### src/rtl/k005297_trigger_bank.sv
// rtl/k005297_trigger_bank.sv - multi-channel step/phase compare trigger bank
// Optional address-reset strobe enabled by defining K005297_TRIGBANK_ADDR_RST_EN.
module k005297_trigger_bank #(
  parameter int CH     = 4,
  parameter int CNTW   = 10,
  parameter int PHASES = 20
) (
  input  logic                        i_MCLK,
  input  logic                        i_RST,
  input  logic                        i_CLK2M_PCEN_n,
  input  logic                        i_RUN,
  input  logic                        i_HALT,
  input  logic                        i_CYCLE_LSB,
  input  logic [CH*CNTW-1:0]          i_CMP_VAL,
  input  logic [CH-1:0]               i_CMP_PAR,
  input  logic [CH-1:0]               i_MODE,
  input  logic [CH-1:0]               i_CLR,
  output logic [CH-1:0]               o_TRIG,
  output logic [CNTW-1:0]             o_STEP,
  output logic [$clog2(PHASES)-1:0]   o_PHASE,
  output logic                        o_STEP_WRAP,
  output logic                        o_ADDR_RST
);

  localparam int PW = $clog2(PHASES);
  localparam logic [PW-1:0] PH_LAST = PW'(PHASES - 1);
  localparam logic [PW-1:0] PH_XFER = PW'(PHASES / 2);

  logic          ce;
  logic          qual;
  logic          at_last;
  logic          at_xfer;
  logic [CH-1:0] eq;
  logic [CH-1:0] eq_cmp;
  logic [CH-1:0] trig_next;

  assign ce      = ~i_CLK2M_PCEN_n;
  assign qual    = i_CYCLE_LSB | i_HALT;
  assign at_last = (o_PHASE == PH_LAST);
  assign at_xfer = (o_PHASE == PH_XFER);

  // Compare uses the step value before the end-of-step increment.
  always_comb begin
    eq_cmp = '0;
    for (int n = 0; n < CH; n++) begin
      eq_cmp[n] = (o_STEP == i_CMP_VAL[n*CNTW +: CNTW]) && (qual == i_CMP_PAR[n]);
    end
  end

  // Clear is applied last so it wins over a simultaneous transfer.
  always_comb begin
    trig_next = o_TRIG;
    if (i_RUN) begin
      if (at_xfer) begin
        for (int n = 0; n < CH; n++) begin
          trig_next[n] = i_MODE[n] ? eq[n] : (o_TRIG[n] | eq[n]);
        end
      end
    end else begin
      trig_next = o_TRIG & ~i_MODE;
    end
    trig_next = trig_next & ~i_CLR;
  end

  always_ff @(posedge i_MCLK) begin
    if (i_RST) begin
      o_PHASE     <= '0;
      o_STEP      <= '0;
      eq          <= '0;
      o_TRIG      <= '0;
      o_STEP_WRAP <= 1'b0;
    end else begin
      o_STEP_WRAP <= 1'b0;
      if (ce) begin
        o_TRIG <= trig_next;
        if (!i_RUN) begin
          o_PHASE <= '0;
          o_STEP  <= '0;
          eq      <= '0;
        end else if (at_last) begin
          o_PHASE     <= '0;
          o_STEP      <= o_STEP + CNTW'(1);
          eq          <= eq_cmp;
          o_STEP_WRAP <= (o_STEP == {CNTW{1'b1}});
        end else begin
          o_PHASE <= o_PHASE + PW'(1);
        end
      end
    end
  end

`ifdef K005297_TRIGBANK_ADDR_RST_EN
  localparam logic [PW-1:0] PH_PRE = PW'(PHASES - 2);
  logic pre_flag;

  always_ff @(posedge i_MCLK) begin
    if (i_RST) begin
      pre_flag <= 1'b0;
    end else if (ce) begin
      pre_flag <= i_RUN && (o_PHASE == PH_PRE);
    end
  end

  assign o_ADDR_RST = o_TRIG[0] & pre_flag;
`else
  assign o_ADDR_RST = 1'b0;
`endif

endmodule

### config.mk
export PLATFORM = asap7
export DESIGN_NAME = k005297_trigger_bank
export DESIGN_NICKNAME = d
export VERILOG_FILES = /design/src/rtl/k005297_trigger_bank.sv
export SDC_FILE = /design/constraint.sdc
export NUM_CORES = 1
export LEC_CHECK = 0
export ABC_AREA = 1
export BUFFER_PORTS_ARGS = -buffer_cell BUFx2_ASAP7_75t_R
export CAP_MARGIN = 20
export CORE_MARGIN = 0.75
export CORE_UTILIZATION = 54
export CORNER = TC
export DETAILED_ROUTE_END_ITERATION = 7
export PLACE_DENSITY = 0.82
export SETUP_SLACK_MARGIN = 20.0
export SKIP_LAST_GASP = 1
export SYNTH_ARGS = -nofsm -noshare
export SYNTH_HDL_FRONTEND = slang
export SYNTH_SLANG_ARGS = --single-unit
### constraint.sdc
# times in ps, capacitances in fF
create_clock -name i_MCLK -period 350 [get_ports i_MCLK]
set_clock_uncertainty 20 [all_clocks]
set_input_delay 35 -clock i_MCLK [delete_from_list [all_inputs] [get_ports i_MCLK]]
set_output_delay 35 -clock i_MCLK [all_outputs]
set_load 0.5 [all_outputs]
---- Word level (Yosys, flattened, before mapping) ----
Index checks and enable logic that the tools add are counted.
cells by class
  add/sub/neg operators ................... 2
  equality and inequality tests ........... 12
  mux-type cells .......................... 12
  bitwise operators ....................... 12
  reductions and logical operators ........ 6
operators with widths
  cell                     count
  $eq A10 B10 Y1           4
  $mux W10                 2
  $mux W4                  4
  $add A10 B1 Y10 const B  1
  $eq A10 B10 Y1 const B   1
  $mux W5                  2
  $and A4 B4 Y4            2
  $not A4 Y4               2
  $add A5 B1 Y5 const B    1
  $eq A5 B4 Y1 const B     1
  $eq A5 B5 Y1 const B     1
  $or A1 B1 Y1             5
  $eq A1 B1 Y1             4
  $logic_and A1 B1 Y1      4
  $mux W1                  4
  $reduce_or A4 Y1         1
  $not A1 Y1               3
  $ne A2 B1 Y1 const B     1
  $reduce_and A2 Y1        1
word-level totals
  flip-flop bits (word level) ............. 24
  input port bits ......................... 58
  output and inout bits ................... 21
  logic and storage cells ................. 49

---- Logic depth before layout (Yosys ltp) ----
  depth after elaboration ................. 5
  depth in mapped cells ................... 9
  gate-level depth less buffers ........... 8

---- Worst setup path before layout ----
OpenSTA, ideal clock, no wires.
  kind .................................... register to register
  from .................................... register o_PHASE[2]
  to ...................................... register o_STEP[1]
  library setup time ...................... 18.7 ps
  arrival time ............................ 220.9 ps
  setup slack ............................. 90.5 ps
  cell stages (with the launch flop) ...... 8
  path through ............................ DFFHQNx1 > NAND2x2 > NOR2x2 > NAND2x2 > AOI21x1 > BUFx6f > AO21x2 > NOR2x2
between the ends
  word-level cells in the longest chain between the ends .. 3
RTL lines
  element                      RTL line  text
  from (decl)                  20        output logic [$clog2(PHASES)-1:0] o_PHASE,
  from (signal assigned)       86        o_PHASE <= o_PHASE + PW'(1);
  $eq A5 B5 Y1                 39        assign at_last = (o_PHASE == PH_LAST);
  $ne A2 B1 Y1 (no line)       --
  $reduce_and A2 Y1 (no line)  --
  to (signal assigned)         82        o_STEP <= o_STEP + CNTW'(1);
  to (decl)                    19        output logic [CNTW-1:0] o_STEP,
No other way between the ends.
A chain may end at the register's enable or synchronous reset.

---- Worst setup path after layout ----
  from .................................... register o_PHASE[2]
  to ...................................... register o_STEP[3]
The elaborated chain is that of the path after synthesis.

==> reports/metrics.yaml <==
worst_setup_path:
  ff2ff_setup_slack_ps: 68
  cp-start-kind: "flip-flop"
  timing.rr.start: "o_PHASE[2]"
  worstPathRequired_ps: 375
  crit_start: "o_PHASE[2]"
  critPathCaptureType: "flip-flop"
  reg2reg_depth: 7
  criticalPathCategory: "flip-flop to flip-flop"
  worst-path-max-fanout: 9
  worstReg2RegEnd: "o_STEP[3]"
  cp.arrival_ps: 308
placement:
  place_inst: 434
  io_buffers: 77
  gp_congestion: 0.590
  dpl.hpwl_um: 594
floorplan:
  num_io_pins: 79
  core_area_um2: 66.0
  die_w_um: 9.69
  fp.dieArea_um2: 93.8
  start_util_pct: 54.8
  num_rows: 30
  die_height_um: 9.69
timing:
  maxSlewViolCount: 0
  relSlewSlack_pct: 62.8
  hold_ws_ps: 1.52
  min_period_over_period_pct: 80.7
  finalHoldViolCount: 0
  max_freq_mhz: 3540
  fin_crit_ps: 282
  setup-tns-final_ps: 0
  tightestPinTransition_ps: 119
  finalSetupViolations: 0
  rsz0062_at_grt: "no"
power_and_ir_drop:
  pwr-share-seq_pct: 48.2
  pwr-share-clk_pct: 23.3
  p_per_area_nw_per_um2: 3900
  internal_power_uw: 118
  irDropWorstVdd_mv: 1.56
  p_leak_uw: 0.0365
  combPwrFrac_pct: 28.5
  swShare_pct: 30.6
  p_switching_uw: 52.0
clock_tree:
  clk_path_buf_depth: 2
  clock-sinks: 24
  cts_tree: "built"
  cts_root_buf: "BUFx2"
  cts_setup_buffers: 0
  h-tree-depth: 1
  insertion_delay_ps: 51
  numCtsBuffers: 3
  clk_pin_slew_ps: 43
yosys:
  syn_avg_cell_area_um2: 0.118
  ys_seq_elements: 24
  synthDistinctLibCells: 34
  synth_cells: 307
  synth_nets: 365
  synth_area_leaders: "DFFHQNx1, NAND2x1, NOR2x1, OAI21x1, XOR2x2"
  yosysTopAreaCell: "DFFHQNx1"
  netlist.area_leader.share_pct: 19.3
  netlist_area_um2: 36.2
  yosysSeqAreaShare_pct: 19.3
  ys_warn_count: 1
grt:
  grt_pass1_wl_um: 1140
  grt_pass1_vias: 2732
  grt_use_total_pct: 9.71
  gr-total-overflow: 0
  grt_max_degree: 14
cells_and_area:
  drive_gt1_share_pct: 42.7
  utilization_pct: 65.8
  area.growth.synth_to_final_pct: 20.1
  n_antenna_cell: 0
  layout_commonest_cell: "BUFx2"
  fillers: 382
  mostFrequentLayoutCells: "BUFx2, NAND2x1, NOR2x1, INVx1, OAI21x1"
  instances_no_fill: 451
  layout.nets: 450
route:
  wl_m4_um: 55
  drt_iter0_markers: 17
  drt_first_pass_iters: 4
  dr.max_layer_used: "M5"
  drcViolationCount: 0
  num_vias: 2763
  m3WireLength_um: 372
  wl_m2_um: 256
  post_drt_via_cell_ratio: 6.13
  ant_nets: 0
  wirelength_um: 715
  wire_per_inst_um: 1.59
min_path:
  min_path_type: "primary input to flip-flop"
  worstHoldStart: "i_MODE[3]"
  holdPathStages: 5
  holdPathEnd: "o_TRIG[3]"
flow_run:
  cap_violations: 0
status:
  status: "completed"
==> cells by family (layout without fill, tap and decap cells) <==
logic type,count (synthesis),in the layout,share of synthesized area [%]
AO/OA/AOI/OAI,64,64,20.4
buffers and inverters,57,141,10.7
AND/OR/NAND/NOR,146,146,42.8
flip-flops,24,24,19.3
XOR/XNOR,15,15,6.65
other,1,1,0.121
==> worst max path at each step <==
stage | endpoint | slack [ps] | depth (start not counted)
2_1_floorplan | o_STEP[1] | 90 | 7
3_3_place_gp | o_STEP[1] | 72 | 7
3_5_place_dp | o_STEP[1] | 67 | 7
4_1_cts | o_STEP[1] | 68 | 7
5_1_grt | o_STEP[2] | 61 | 7
6_report | o_STEP[3] | 68 | 7
==> through the flow <==
| step | setup WS [ps] | total power, uW | area (um^2) |
|---|---|---|---|
| floorplan | 90.5 | 116 | 36.2 |
| global placement | 72.2 | 131 | 42.2 |
| detailed placement | 67.1 | 131 | 42.2 |
| CTS | 68.3 | 170 | 43.5 |
| global route | 60.6 | 174 | 43.5 |
| finish | 67.6 | 170 | 43.5 |
==> cell type report <==
| class | instances | area [um^2] | share of cell area (%) |
|---|---|---|---|
| Tap cell | 60 | 1.75 | 4.02 |
| Multi-Input combinational cell | 225 | 25.3 | 58.1 |
| Timing Repair Buffer | 95 | 7.00 | 16.1 |
| Clock buffer | 4 | 0.335 | 0.771 |
| Tie cell | 1 | 0.0437 | 0.101 |
| Inverter | 42 | 2.08 | 4.79 |
| Sequential cell | 24 | 7.00 | 16.1 |
==> cell usage after synthesis, drive strengths merged <==
cell type,instances
OR3,3
BUF,15
TIELO,1
NAND3,11
AND3,4
OR2,5
AOI21,16
NOR2,47
AO21,8
AND4,1
DFFHQN,24
AOI22,5
NOR3,9
OAI22,2
OAI21,26
XNOR2,3
INV,42
OA21,6
XOR2,12
OA211,1
NAND2,60
AND2,6
==> layer usage <==
metal	global-route usage [%]	vias to the layer above
M6	0	0
M7	0	-
M5	2.16	0
M3	21.5	167
M1	-	1129
M2	20.4	1409
M4	2.39	58
==> worst max-delay path: stages, from the launching register on <==
cell and delay (ps):
DFFHQNx1 90, NAND2x2 29, NOR2x2 20, NAND2x2 19
AOI21x1 19, BUFx3 36, AO21x2 33, NOR2x2 9
==> power by group through the flow <==
| stage | Sequential (uW) | Combinational (uW) | Clock (uW) |
|---|---|---|---|
| 2_1_floorplan | 85.6 | 29.9 | 0 |
| 3_3_place_gp | 85.7 | 45.3 | 0 |
| 3_5_place_dp | 85.7 | 45.6 | 0 |
| 4_1_cts | 81.9 | 48.2 | 39.7 |
| 5_1_grt | 81.9 | 50.5 | 42.0 |
| 6_report | 81.9 | 48.4 | 39.5 |
==> registers in the layout, indices dropped and copies added, names as in the netlist <==
signal	count
o_STEP_WRAP	1
o_PHASE	5
o_STEP	10
eq	4
o_TRIG	4
==> what timing repair did <==
item / in CTS / in global routing
hold buffers: 13 / 0
endpoints found under the hold margin: 5 / 0
resized for setup: 0 / 0
endpoints found under the setup margin: 0 / 0
Power figures use the tool's default switching activity.
